[src/rtl/serial_tx_pkg.sv]
// serial_tx_pkg: shared state encoding and line-level constants for the
// serial frame transmitter (serial_tx and serial_tx_baud).
package serial_tx_pkg;

    // Transmitter frame state, fixed at 3 bits so the encoding is stable
    // whether or not the parity stage is built.
    typedef enum logic [2:0] {
        IDLE   = 3'd0,
        START  = 3'd1,
        DATA   = 3'd2,
        PARITY = 3'd3,
        STOP   = 3'd4
    } state_e;

    // Line levels for the non-data parts of a frame.
    localparam logic TXD_IDLE  = 1'b1;
    localparam logic TXD_START = 1'b0;
    localparam logic TXD_STOP  = 1'b1;

endpackage

[src/rtl/serial_tx_baud.sv]
// serial_tx_baud: bit-period timer for serial_tx. Counts 0..CLKS_PER_BIT-1
// and wraps; bit_tick marks the last clk of the current bit. clear holds the
// count at zero so a frame always starts on a fresh bit period.
module serial_tx_baud #(
    parameter int CLKS_PER_BIT = 1
) (
    input  logic clk,
    input  logic areset_n,
    input  logic clear,
    output logic bit_tick
);

    localparam int CNT_W = (CLKS_PER_BIT > 1) ? $clog2(CLKS_PER_BIT) : 1;
    localparam logic [CNT_W-1:0] CNT_LAST = CNT_W'(CLKS_PER_BIT - 1);
    localparam logic [CNT_W-1:0] CNT_ONE  = CNT_W'(1);
    localparam logic [CNT_W-1:0] CNT_ZERO = CNT_W'(0);

    logic [CNT_W-1:0] cnt_r;

    // Baud counter: cleared while idle, wraps at the end of every bit.
    always_ff @(posedge clk or negedge areset_n) begin
        if (!areset_n) begin
            cnt_r <= CNT_ZERO;
        end else if (clear || (cnt_r == CNT_LAST)) begin
            cnt_r <= CNT_ZERO;
        end else begin
            cnt_r <= cnt_r + CNT_ONE;
        end
    end

    assign bit_tick = (cnt_r == CNT_LAST);

endmodule

[src/rtl/serial_tx.sv]
// serial_tx: single-wire serial frame transmitter. Frame = start bit (0),
// DATA_W data bits LSB first, optional odd parity bit, STOP_BITS stop bits (1).
// Optional feature macro: SERIAL_TX_PARITY_EN adds the PARITY state and an odd
// parity bit captured at accept time.
module serial_tx
    import serial_tx_pkg::*;
#(
    parameter int DATA_W       = 8,
    parameter int CLKS_PER_BIT = 1,
    parameter int STOP_BITS    = 1
) (
    input  logic              clk,
    input  logic              areset_n,
    input  logic              in_valid,
    input  logic [DATA_W-1:0] in_data,
    output logic              in_ready,
    output logic              txd,
    output logic              busy
);

    localparam int BIT_CNT_W = $clog2(DATA_W + 1);
    localparam logic [BIT_CNT_W-1:0] LAST_DATA_BIT = BIT_CNT_W'(DATA_W - 1);
    localparam logic [BIT_CNT_W-1:0] LAST_STOP_BIT = BIT_CNT_W'(STOP_BITS - 1);
    localparam logic [BIT_CNT_W-1:0] BIT_CNT_ONE   = BIT_CNT_W'(1);
    localparam logic [BIT_CNT_W-1:0] BIT_CNT_ZERO  = BIT_CNT_W'(0);

    state_e              state_r;
    state_e              state_next_s;
    logic [DATA_W-1:0]   shift_r;
    logic [DATA_W-1:0]   shift_next_s;
    logic [BIT_CNT_W-1:0] bit_cnt_r;
    logic [BIT_CNT_W-1:0] bit_cnt_next_s;
    logic                txd_r;
    logic                txd_next_s;
    logic                busy_r;
    logic                bit_tick_s;
    logic                baud_clear_s;
    logic                in_ready_s;
    logic                accept_s;

`ifdef SERIAL_TX_PARITY_EN
    logic parity_r;
    logic parity_next_s;

    // Odd parity: 1 when the word holds an even number of ones, so the
    // data+parity total is always odd.
    function automatic logic odd_parity(input logic [DATA_W-1:0] word);
        return ~^word;
    endfunction
`endif

    serial_tx_baud #(
        .CLKS_PER_BIT(CLKS_PER_BIT)
    ) u_baud (
        .clk      (clk),
        .areset_n (areset_n),
        .clear    (baud_clear_s),
        .bit_tick (bit_tick_s)
    );

    // Handshake decode: ready in IDLE and in the final clk of the last stop
    // bit, which lets a queued word follow with no idle gap.
    always_comb begin
        in_ready_s   = 1'b0;
        baud_clear_s = 1'b0;
        if (state_r == IDLE) begin
            in_ready_s   = 1'b1;
            baud_clear_s = 1'b1;
        end else if ((state_r == STOP) && bit_tick_s && (bit_cnt_r == LAST_STOP_BIT)) begin
            in_ready_s   = 1'b1;
            baud_clear_s = 1'b0;
        end else begin
            in_ready_s   = 1'b0;
            baud_clear_s = 1'b0;
        end
    end

    assign accept_s = in_valid && in_ready_s;
    assign in_ready = in_ready_s;

    // State register plus frame datapath (shift register, bit counter, parity).
    always_ff @(posedge clk or negedge areset_n) begin
        if (!areset_n) begin
            state_r   <= IDLE;
            shift_r   <= {DATA_W{1'b0}};
            bit_cnt_r <= BIT_CNT_ZERO;
`ifdef SERIAL_TX_PARITY_EN
            parity_r  <= 1'b0;
`endif
        end else begin
            state_r   <= state_next_s;
            shift_r   <= shift_next_s;
            bit_cnt_r <= bit_cnt_next_s;
`ifdef SERIAL_TX_PARITY_EN
            parity_r  <= parity_next_s;
`endif
        end
    end

    // Next-state logic: bit sequencing on baud ticks, word capture on accept.
    always_comb begin
        state_next_s   = state_r;
        shift_next_s   = shift_r;
        bit_cnt_next_s = bit_cnt_r;
`ifdef SERIAL_TX_PARITY_EN
        parity_next_s  = parity_r;
`endif
        case (state_r)
            IDLE: begin
                bit_cnt_next_s = BIT_CNT_ZERO;
                if (accept_s) begin
                    state_next_s = START;
                    shift_next_s = in_data;
`ifdef SERIAL_TX_PARITY_EN
                    parity_next_s = odd_parity(in_data);
`endif
                end else begin
                    state_next_s = IDLE;
                end
            end
            START: begin
                if (bit_tick_s) begin
                    state_next_s = DATA;
                end else begin
                    state_next_s = START;
                end
            end
            DATA: begin
                if (bit_tick_s) begin
                    if (bit_cnt_r == LAST_DATA_BIT) begin
                        bit_cnt_next_s = BIT_CNT_ZERO;
`ifdef SERIAL_TX_PARITY_EN
                        state_next_s   = PARITY;
`else
                        state_next_s   = STOP;
`endif
                    end else begin
                        bit_cnt_next_s = bit_cnt_r + BIT_CNT_ONE;
                        shift_next_s   = shift_r >> 1;
                    end
                end else begin
                    state_next_s = DATA;
                end
            end
            PARITY: begin
                if (bit_tick_s) begin
                    state_next_s = STOP;
                end else begin
                    state_next_s = PARITY;
                end
            end
            STOP: begin
                if (bit_tick_s) begin
                    if (bit_cnt_r == LAST_STOP_BIT) begin
                        bit_cnt_next_s = BIT_CNT_ZERO;
                        if (accept_s) begin
                            state_next_s = START;
                            shift_next_s = in_data;
`ifdef SERIAL_TX_PARITY_EN
                            parity_next_s = odd_parity(in_data);
`endif
                        end else begin
                            state_next_s = IDLE;
                        end
                    end else begin
                        bit_cnt_next_s = bit_cnt_r + BIT_CNT_ONE;
                    end
                end else begin
                    state_next_s = STOP;
                end
            end
            default: begin
                state_next_s   = IDLE;
                bit_cnt_next_s = BIT_CNT_ZERO;
            end
        endcase
    end

    // Output decode from the next state so txd shows the start bit in the
    // cycle right after the accepting edge.
    always_comb begin
        txd_next_s = TXD_IDLE;
        case (state_next_s)
            IDLE:   txd_next_s = TXD_IDLE;
            START:  txd_next_s = TXD_START;
            DATA:   txd_next_s = shift_next_s[0];
`ifdef SERIAL_TX_PARITY_EN
            PARITY: txd_next_s = parity_next_s;
`else
            PARITY: txd_next_s = TXD_STOP;
`endif
            STOP:   txd_next_s = TXD_STOP;
            default: txd_next_s = TXD_IDLE;
        endcase
    end

    // Registered line and busy outputs; reset forces the line idle at once.
    always_ff @(posedge clk or negedge areset_n) begin
        if (!areset_n) begin
            txd_r  <= TXD_IDLE;
            busy_r <= 1'b0;
        end else begin
            txd_r  <= txd_next_s;
            busy_r <= (state_next_s != IDLE);
        end
    end

    assign txd  = txd_r;
    assign busy = busy_r;

endmodule

[config.mk]
export PLATFORM = asap7
export DESIGN_NAME = serial_tx
export DESIGN_NICKNAME = d
export VERILOG_FILES = /design/src/rtl/serial_tx_pkg.sv /design/src/rtl/serial_tx_baud.sv /design/src/rtl/serial_tx.sv
export SDC_FILE = /design/constraint.sdc
export NUM_CORES = 1
export LEC_CHECK = 0
export BUFFER_PORTS_ARGS = -buffer_cell BUFx2_ASAP7_75t_R
export CORE_ASPECT_RATIO = 0.75
export CORE_MARGIN = 1.5
export CORE_UTILIZATION = 45
export CORNER = BC
export CTS_CLUSTER_SIZE = 10
export DETAILED_ROUTE_END_ITERATION = 7
export GPL_ROUTABILITY_DRIVEN = 1
export PLACE_DENSITY = 0.66
export SETUP_SLACK_MARGIN = 5.0
export SLEW_MARGIN = 20
export SYNTH_ARGS = -nofsm -noshare
export SYNTH_HDL_FRONTEND = slang
export SYNTH_SLANG_ARGS = --single-unit
[constraint.sdc]
# times in ps, capacitances in fF
create_clock -name clk -period 252 [get_ports clk]
set_input_delay 63 -clock clk [delete_from_list [all_inputs] [get_ports clk]]
set_output_delay 63 -clock clk [all_outputs]
set_load 10 [all_outputs]
==> implementation parameters, run 1 <==
Parameter                              Value

CTS
  Deepest level of the CTS H-tree ... 1
  TritonCTS clock tree ... built
  Hold Buf Count CTS ... 0
  Total CTS buffers ... 3
  Worst-Skew Late Latency ... 33 ps
  Setup Fix Bufs, Post-CTS ... 3
  Number of gates given a new drive strength after cts ... 0
  CTS Root Buffer Type ... BUFx2
  Clock Sink Count ... 17
  CTS clk-pin slew, worst paths ... 21 ps
  Clock Tree Buf Depth ... 2

Routing
  M4 wire length ... 25 um
  Final wirelength ... 256 um
  DRT Pass-1 Iters ... 4
  Routed via count divided by cell count ... 6.14
  Drt first-iter violations ... 20
  Vias ... 1025
  Wirelength per Cell ... 1.53 um
  Drt drc ... 0
  Number of nets still failing antenna checks after routing ... 0
  M3 wire length ... 114 um
  WL M2 ... 98 um

Timing
  Maximum clock skew at final layout ... 2.52 ps
  Final period demand of the worst path ... 241 ps
  Total Negative Setup Slacks ... 0 ps
  Max-slew violation count ... 0
  Unrepaired setup endpoints after global routing ... false
  Peak clock frequency supported by timing ... 4140 MHz
  Worst-case headroom to the max-slew limit ... 79.3%
  Worst-Margin Slew ... 66.3 ps
  Final count of hold timing violations ... 0
  Number of setup violations in the final report ... 0
  Period Utilization, post-route ... 95.8%

Critical path
  Startpoint type of the worst setup path ... flop
  Data arrival time of the critical path ... 178 ps
  Cells along the critical path ... AND4x2 > OR2x2 > AND3x1 > BUFx2
  Family with the most delay on the worst path ... simple AND/OR/NAND/NOR gates
  Worst Path Required ... 189 ps
  Reg2reg path depth ... 5
  CP Max Fanout ... 5
  Type of the worst setup path ... flop to primary output
  Largest stage delay on the critical path ... 46 ps
  Element type at the critical path end ... primary output
  Crit path depth ... 4
  Sum of buffers and inverters on the critical path ... 1
  Slowest cell on crit path ... DFFASRHQNx1

Yosys
  Library cells used by synthesis ... 28
  Flip-flop and latch count after synthesis ... 17
  Top cells by instance count after synthesis ... DFFASRHQNx1, INVx1
  Share of async-settable or async-resettable flops after synthesis ... 100%
  Total standard cell area after synthesis ... 14.1 um2
  Proportion of synthesized chip area in sequential cells ... 45.9%
  Mean Syn Cell Area ... 0.143 um2
  Library cell occupying the most area in the post-synthesis netlist ... DFFASRHQNx1
  Biggest area contributors in the synthesized netlist ... DFFASRHQNx1, AO222x2, INVx1
  Ys Warns ... 1
  Number of standard cells after synthesis ... 98
  Primary FF master, synth ... DFFASRHQNx1
  Fraction of post-synthesis cell area in the top cell type by area ... 45.9%

Global route
  Maximum number of pins on one net before global-route repair ... 18
  Global-route wire length before repair ... 427 um
  Aggregate global-route resource usage ... 4.61%
  Number of global-route vias before repair ... 977
  Remaining Overflow, GRT ... 0

Finish
  Count of placed standard cells in the final layout, fillers left out ... 167
  Share of layout cells above drive strength 1 ... 35.3%
  Synthesis-to-layout area growth ... 22.3%
  Count of fill cells added during filler insertion ... 160
  N_diodes ... 0
  Number of nets in the finished design ... 145

Pwr
  Static power due to leakage ... 8.11 nW
  Power, Total ... 0.000547 W
  Power density cells ... 31800 nW/um2
  IR drop worst, VDD ... 6.20 mV

Placement
  DP Cell Count ... 160
  Post-detail-place hpwl ... 197 um
  Number of I/O port buffers ... 13
  Final weighted congestion in routability-driven placement ... 0.475

Floorplan
  Placement row count ... 17
  Horizontal extent of the die ... 9.45 um
  Floorplan core area ... 29.5 um2
  I/O Pins ... 14
  Starting Density ... 47.7%
  Height of the chip ... 7.84 um
  Area of the die ... 74.1 um2

Status
  Outcome ... completed

Min path
  Min-delay worst type ... input port to async pin

Run
  Max-cap viol count ... 0
-- power by group --
part	leakage [nW]	switching, W	internal [W]
clock network	0.174	0.0000310	0.0000212
registers	1.87	0.0000306	0.000149
logic	6.06	0.000175	0.000140
-- placed cells by master (no fill, tap or decap), drive strengths merged, types with 2 or more instances in the layout --
cell type,netlist,routed
AOI21,2,2
AO32,2,2
DFFASRHQN,17,17
AO21,7,7
AO222,6,6
BUF,4,23
AND4,3,3
TIEHI,1,17
AND3,3,3
NOR2,3,3
INV,18,18
OAI21,2,2
OA21,2,2
OR2,2,2
XNOR2,2,2
OR3,8,8
NAND2,6,6
AND2,5,5
-- registers in the layout, summed over array words and instances (netlist names) --
register and flops:
txd 1, busy 1, shift_r 8, bit_cnt_r 4
state_r 3
-- through the flow --
stage          utilization (%)  worst slack [ps]  hold slack, ps  instance area [um2]
6_report                  58.3              10.6            34.0                 17.2
5_1_grt                   58.3              5.17            33.2                 17.2
4_1_cts                   58.3              10.1            32.7                 17.2
3_5_place_dp              56.4              38.1            45.5                 16.6
3_3_place_gp              56.4              39.8            45.0                 16.6
2_1_floorplan                -              42.7            37.2                 14.8
-- final cells by class --
| cell class | count | area [um2] | area share, % |
|---|---|---|---|
| clock buffer | 4 | 0.292 | 1.70 |
| inverter | 18 | 0.802 | 4.66 |
| multi-input combinational | 58 | 6.44 | 37.5 |
| sequential | 17 | 6.44 | 37.5 |
| tap | 34 | 0.991 | 5.77 |
| tie | 17 | 0.744 | 4.33 |
| timing repair buffer | 19 | 1.47 | 8.57 |
-- worst reg2reg max path, stage by stage, from the launching register on --
cell and delay [ps]:
DFFASRHQNx1 68, INVx1 35, NAND2x1 15, OR3x2 30
NAND3x2 18, AO222x2 23
-- layer usage --
metal / global-route usage, % / up-vias / share of wire, %
M3: 8.58 / 76 / 45
M5: 2.08 / 0 / 6.6
M2: 9.89 / 543 / 38
M7: 0 / - / 0
M1: - / 392 / -
M4: 2.16 / 14 / 9.8
M6: 0 / 0 / 0
-- worst paths after layout --
check	start	endpoint	slack (ps)
max in group asynchronous	areset_n	txd	187
max reg2reg	state_r[1]	shift_r[6]	52
min reg2reg	shift_r[7]	shift_r[7]	50
max	bit_cnt_r[3]	in_ready	11
min in group clk	in_data[5]	shift_r[5]	43
min	areset_n	bit_cnt_r[3]	34
-- cells by family after synthesis --
family	after synthesis	share of synthesized area, %
buf+inv	22	7.99
flops	17	45.9
xor+xnor	2	2.28
other cells	1	0.311
simple gates	32	22.1
compound gates	24	21.5
Power figures use the tool's default switching activity.
==> inputs of run 2 (changes only) <==
CORE_MARGIN = 1   (was 1.5)
==> run 2 against run 1 <==
Net effect:
- combinational power about the same
- cell count unchanged
- design area did not move
- critical path depth unchanged
- die area shrank 22%
- global-route usage grew 0.98 points
- fmax is 0.27% higher
- highest routed layer unchanged
- flip-flop and latch count did not move
- wire length shrank 5.1%
==> implementation parameters, run 2 (synthesis results as in run 1) <==
Parameter                              Value

Global route
  Maximum number of pins on one net before global-route repair ... 18 (unchanged)
  Remaining Overflow, GRT ... 0 (unchanged)
  Aggregate global-route resource usage ... 5.59% (+0.98 points)
  Global-route wire length before repair ... 410 um (-4.0%)
  Number of global-route vias before repair ... 935 (-4.3%)

Timing
  Maximum clock skew at final layout ... 2.41 ps (-0.111 ps)
  Max-slew violation count ... 0 (unchanged)
  Post-layout worst setup margin ... 11.3 ps (+0.660 ps)
  Final period demand of the worst path ... 241 ps (-0.660 ps)
  Peak clock frequency supported by timing ... 4150 MHz (+0.27%)
  Worst-Margin Slew ... 64.5 ps (-1.74 ps)
  Total Negative Setup Slacks ... 0 ps (unchanged)
  Number of setup violations in the final report ... 0 (unchanged)
  Period Utilization, post-route ... 95.5% (-0.26 points)
  Final count of hold timing violations ... 0 (unchanged)
  Unrepaired setup endpoints after global routing ... false
  Worst-case headroom to the max-slew limit ... 79.8% (+0.54 points)
  WHS ... 34.3 ps (+0.297 ps)

CTS
  Deepest level of the CTS H-tree ... 1 (unchanged)
  TritonCTS clock tree ... built
  CTS clk-pin slew, worst paths ... 20 ps (about the same)
  Total CTS buffers ... 3 (unchanged)
  Clock Tree Buf Depth ... 2 (unchanged)
  CTS Root Buffer Type ... BUFx2
  Hold Buf Count CTS ... 0 (unchanged)
  Clock Sink Count ... 17 (unchanged)
  Worst-Skew Late Latency ... 32 ps (about the same)

Finish
  Count of placed standard cells in the final layout, fillers left out ... 167 (unchanged)
  Share of layout cells above drive strength 1 ... 35.3% (unchanged)
  N_diodes ... 0 (unchanged)
  Registers with the highest flip-flop counts ... shift_r: 8 flops, bit_cnt_r: 4 flops, state_r: 3 flops
  Register ranked first by flip-flop count ... shift_r
  Flip-flop count of the largest register, all copies and words added ... 8 (unchanged)
  Commonest cells after routing, fill and taps aside ... INVx1, DFFASRHQNx1, TIEHIx1, BUFx2
  Synthesis-to-layout area growth ... 22.3% (unchanged)
  Number of nets in the finished design ... 145 (unchanged)

Critical path
  Slowest cell on crit path ... DFFASRHQNx1
  Data arrival time of the critical path ... 178 ps (about the same)
  Element type at the critical path end ... primary output
  Worst Path Required ... 189 ps (about the same)
  Cells along the critical path ... AND4x2 > OR2x2 > AND3x1 > BUFx2
  Largest stage delay on the critical path ... 46 ps (about the same)
  CP Max Fanout ... 5 (unchanged)
  Type of the worst setup path ... flop to primary output
  Startpoint type of the worst setup path ... flop

Floorplan
  Placement row count ... 17 (unchanged)
  Height of the chip ... 6.84 um (-13%)
  I/O Pins ... 14 (unchanged)
  Starting Density ... 47.7% (unchanged)
  Horizontal extent of the die ... 8.45 um (-11%)
  Area of the die ... 57.8 um2 (-22%)
  Floorplan core area ... 29.5 um2 (unchanged)

Routing
  Wirelength per Cell ... 1.46 um (-5.1%)
  Drt drc ... 0 (unchanged)
  Drt first-iter violations ... 32 (+60%)
  Routed via count divided by cell count ... 6.28 (+2.3%)
  Vias ... 1049 (+2.3%)
  Number of nets still failing antenna checks after routing ... 0 (unchanged)
  DRT Pass-1 Iters ... 2 (-2)
  Final wirelength ... 243 um (-5.1%)

Run
  Max-cap viol count ... 0 (unchanged)

Pwr
  Static power due to leakage ... 8.11 nW (unchanged)
  Power density cells ... 31700 nW/um2 (-0.34%)
  IR drop worst, VDD ... 6.91 mV (+11%)
  Power, Total ... 0.000546 W (-0.34%)

Min path
  Min-delay worst type ... input port to async pin

Placement
  Worst setup timing slack at the placement stage ... 38.3 ps (+0.239 ps)
  Post-detail-place hpwl ... 189 um (-3.9%)
  DP Cell Count ... 160 (unchanged)
  Final weighted congestion in routability-driven placement ... 0.465 (-2.0%)
  Number of I/O port buffers ... 13 (unchanged)

Status
  Outcome ... completed
run 2: cell counts in the layout (fill, tap and decap cells not counted):
Identical to the previous run, type by type.
run 2: layout make-up:
cell class | instances | area [um2]
Tie cell | 17 | 0.744
Tap cell | 34 | 0.991
Fill cell | 150 | 12.3
Clock buffer | 4 | 0.292
Timing Repair Buffer | 19 | 1.47
Inverter | 18 | 0.802
Sequential cell | 17 | 6.44
Multi-Input combinational cell | 58 | 6.44
run 2: per-stage QoR:
stage,util (%),cell area [um2]
after floorplan,-,14.8
after global placement,56.4,16.6
after detailed placement,56.4,16.6
after CTS,58.3,17.2
after global routing,58.3,17.2
final,58.3,17.2
run 2: final timing paths:
kind / startpoint / endpoint / slack [ps] / cells after the start
setup / recovery: bit_cnt_r[3] / in_ready / 11 / 4
hold / removal: areset_n / bit_cnt_r[2] / 34 / 1
setup reg to reg: state_r[1] / shift_r[6] / 50 / 5
hold reg to reg: shift_r[7] / shift_r[7] / 49 / 2
max in group asynchronous: areset_n / txd / 186 / 1
min in group clk: in_data[1] / shift_r[1] / 44 / 2
run 2: repair_timing:
action                                 CTS  global route
endpoints found under the hold margin    0             0
setup endpoints to repair                1             0
setup buffers                            3             0
gates resized for setup                  0             0
run 2: power breakdown:
group | switching [W] | leakage, nW | internal, W | total [W]
sequential | 0.0000304 | 1.87 | 0.000149 | 0.000180
clock | 0.0000300 | 0.174 | 0.0000212 | 0.0000512
combinational | 0.000175 | 6.06 | 0.000140 | 0.000315
total | 0.000235 | 8.11 | 0.000310 | 0.000546
run 2: critical path: cells and delay by family, from the launching register on:
kind	cells	cell delay, ps
flip-flops	1	46
buffers and inverters	1	27
AND/OR/NAND/NOR	3	71
run 2: metal layers:
metal,global-route usage [%],part of all wire (%),vias to the layer above,routed length (um)
M3,9.95,48,66,116
M7,0,0,-,0
M4,2.64,10,14,25
M6,0,0,0,0
M2,13.2,37,577,91
M1,-,-,392,-
M5,1.92,4.1,0,10
==> inputs of run 3 (changes only) <==
ABC_AREA = 1   (was default)
==> run 3 against run 2 <==
Net effect:
- clock skew rose by 0.34 ps
- clock power rose by 49%
- wire length rose by 11%
- first-iteration DRC count fell by 16%
- worst hold slack got worse by 1.3 ps
- core utilization fell by 2.0 points
- fmax rose by 2.9%
- critical path type unchanged
==> implementation parameters, run 3 <==
Parameter                              Value

CTS
  Total CTS buffers ... 3 (unchanged)
  Clock Tree Buf Depth ... 2 (unchanged)
  CTS clk-pin slew, worst paths ... 23 ps (+3 ps)
  Worst-Skew Late Latency ... 34 ps (+2 ps)
  Hold Buf Count CTS ... 0 (unchanged)
  Deepest level of the CTS H-tree ... 1 (unchanged)
  CTS Root Buffer Type ... BUFx2
  Clock Sink Count ... 17 (unchanged)
  TritonCTS clock tree ... built

Finish
  N_diodes ... 0 (unchanged)
  Commonest cells after routing, fill and taps aside ... DFFASRHQNx1, TIEHIx1, INVx1, BUFx2, NAND2x1
  Final core utilization ... 56.3% (-2.0 points)
  Multi-input gate area ... 8.91 um2 (+38%)
  Synthesis-to-layout area growth ... 21.4%
  Sequential cell area ... 6.44 um2 (unchanged)
  Count of fill cells added during filler insertion ... 197 (+31%)
  Register ranked first by flip-flop count ... shift_r
  Share of layout cells above drive strength 1 ... 40.6% (+5.3 points)
  Registers with the highest flip-flop counts ... shift_r: 8 flops, bit_cnt_r: 4 flops, state_r: 3 flops
  Flip-flop count of the largest register, all copies and words added ... 8 (unchanged)
  Number of nets in the finished design ... 167 (+15%)

Yosys
  Total standard cell area after synthesis ... 16.6 um2 (+18%)
  Proportion of synthesized chip area in sequential cells ... 38.9% (-7.0 points)
  Ys Warns ... 1 (unchanged)
  Mean Syn Cell Area ... 0.139 um2 (-2.9%)
  Fraction of post-synthesis cell area in the top cell type by area ... 38.9% (-7.0 points)
  Flip-flop and latch count after synthesis ... 17 (unchanged)
  Library cell with the highest instance count after synthesis ... DFFASRHQNx1
  Biggest area contributors in the synthesized netlist ... DFFASRHQNx1, NAND2x1, NAND2x2
  Share of async-settable or async-resettable flops after synthesis ... 100% (unchanged)
  Library cell occupying the most area in the post-synthesis netlist ... DFFASRHQNx1
  Primary FF master, synth ... DFFASRHQNx1
  Top cells by instance count after synthesis ... DFFASRHQNx1, INVx1, NAND2x1
  Library cells used by synthesis ... 29 (+3.6%)
  Number of standard cells after synthesis ... 119 (+21%)

Critical path
  Family with the most delay on the worst path ... simple AND/OR/NAND/NOR gates
  Cells along the critical path ... AND2x4 > NAND2x2 > NAND2x2 > NAND2x2 > INVx1 > BUFx4f
  Startpoint type of the worst setup path ... flop
  Data arrival time of the critical path ... 171 ps (-7 ps)
  Element type at the critical path end ... primary output
  CP Max Fanout ... 3 (-2)
  Type of the worst setup path ... flop to primary output
  Most numerous cell on the critical path ... NAND2x2
  Largest stage delay on the critical path ... 47 ps (+2 ps)
  Sum of buffers and inverters on the critical path ... 2 (+1)
  Worst Path Required ... 189 ps (about the same)
  Slowest cell on crit path ... DFFASRHQNx1

Timing
  Worst-Margin Slew ... 57.8 ps (-6.70 ps)
  Max-slew violation count ... 0 (unchanged)
  Unrepaired setup endpoints after global routing ... false
  Peak clock frequency supported by timing ... 4270 MHz (+2.9%)
  Final period demand of the worst path ... 234 ps (-6.72 ps)
  Worst-case headroom to the max-slew limit ... 81.9% (+2.1 points)
  Period Utilization, post-route ... 92.9% (-2.7 points)
  Number of setup violations in the final report ... 0 (unchanged)
  Maximum clock skew at final layout ... 2.75 ps (+0.339 ps)
  Total Negative Setup Slacks ... 0 ps (unchanged)
  Final count of hold timing violations ... 0 (unchanged)

Run
  Max-cap viol count ... 0 (unchanged)

Placement
  Final weighted congestion in routability-driven placement ... 0.483 (+3.9%)
  Post-detail-place hpwl ... 209 um (+10%)
  Number of I/O port buffers ... 13 (unchanged)

Min path
  Min-delay worst type ... input port to async pin

Global route
  Global-route wire length before repair ... 461 um (+12%)
  Aggregate global-route resource usage ... 5.83% (+0.24 points)
  Number of global-route vias before repair ... 1055 (+13%)
  Remaining Overflow, GRT ... 0 (unchanged)
  Maximum number of pins on one net before global-route repair ... 18 (unchanged)

Floorplan
  Floorplan core area ... 35.7 um2 (+21%)
  I/O Pins ... 14 (unchanged)
  Starting Density ... 46.4% (-1.3 points)
  Height of the chip ... 7.26 um (+6.1%)
  Area of the die ... 65.4 um2 (+13%)
  Horizontal extent of the die ... 9.01 um (+6.6%)
  Placement row count ... 19 (+2)

Routing
  Vias ... 1076 (+2.6%)
  Number of nets still failing antenna checks after routing ... 0 (unchanged)
  Wirelength per Cell ... 1.39 um (-4.2%)
  Uppermost layer routed ... M5
  WL M2 ... 110 um (+21%)
  Drt first-iter violations ... 27 (-16%)
  Routed via count divided by cell count ... 5.58 (-11%)
  Drt drc ... 0 (unchanged)
  M3 wire length ... 127 um (+9.5%)
  M4 wire length ... 18 um (-28%)
  Final wirelength ... 269 um (+11%)
  DRT Pass-1 Iters ... 2 (unchanged)

Status
  Outcome ... completed

Pwr
  Static power due to leakage ... 10.8 nW (+33%)
  Power density cells ... 34200 nW/um2 (+7.8%)
  IR drop worst, VDD ... 7.80 mV (+13%)
run 3: cell types whose count changed after synthesis, moves of 4 or more:
cell / before / now
NAND2x1: 6 / 14
NOR2x1: 3 / 7
OA22x2: 1 / 5
OA21x2: 2 / 7
AO222x2: 6 / 0
OR3x1: 6 / 0
NAND2x2: 0 / 5
run 3: kinds of logic (layout without fill, tap and decap cells):
logic type / count (synthesis) / after routing / synth area share (%)
other: 1 / 17 / 0.264
AO/OA/AOI/OAI: 31 / 31 / 21.4
AND/OR/NAND/NOR: 47 / 47 / 32.4
buffers and inverters: 23 / 43 / 7.12
flip-flops: 17 / 17 / 38.9
run 3: final timing paths:
path	end	start	cells past startpoint	slack, ps
max	in_ready	bit_cnt_r[1]	6	18
max in group asynchronous	txd	areset_n	1	188
max reg2reg	shift_r[6]	bit_cnt_r[0]	8	76
min in group clk	shift_r[7]	shift_r[7]	1	40
min reg2reg	shift_r[7]	shift_r[7]	1	40
min	shift_r[4]	areset_n	1	33
run 3: repair_timing:
action                     CTS  global route
resized for setup            0             2
setup endpoints to repair    1             1
setup buffers                1             1
gates cloned                 0             0
pin swaps                    0             1
run 3: cell type report:
cell class / instances / area share [%]
inverters: 21 / 5.14
tie cells: 17 / 3.70
flip-flops and latches: 17 / 32.0
multi-input cells: 78 / 44.3
well taps: 38 / 5.51
repair buffers: 18 / 7.10
clock buffers: 4 / 2.25
run 3: per-layer routing:
layer  global-route usage [%]  vias up
M6                          0        0
M7                          0        -
M5                       2.56        0
M4                       2.26       14
M2                       12.9      591
M1                          -      434
M3                       11.1       37
run 3: worst register-to-register path: stages, from the launching register on:
cell         delay, ps
DFFASRHQNx1         47
BUFx3               22
NOR2x2              12
NAND3x2             11
INVx2               10
AO21x2              20
NOR2x2              14
OR2x2               21
NAND2x1              8
run 3: stage by stage:
stage / area, um2 / setup WS, ps / power [W] / hold slack, ps / cells
3_5_place_dp: 19.4 / 33.2 / 0.000605 / 39.8 / 187
2_1_floorplan: 17.3 / 39.1 / 0.000553 / 37.2 / 135
4_1_cts: 20.0 / 6.62 / 0.000683 / 33.0 / 192
6_report: 20.1 / 18.0 / 0.000688 / 33.1 / 193
3_3_place_gp: 19.4 / 35.7 / 0.000601 / 39.9 / 187
5_1_grt: 20.1 / 11.3 / 0.000713 / 32.4 / 193
run 3: power by group:
group          internal, W  leakage, nW  switching (W)  total [W]
Sequential        0.000153         1.89      0.0000361   0.000189
Clock            0.0000428        0.359      0.0000337  0.0000765
Combinational     0.000185         8.54       0.000238   0.000423
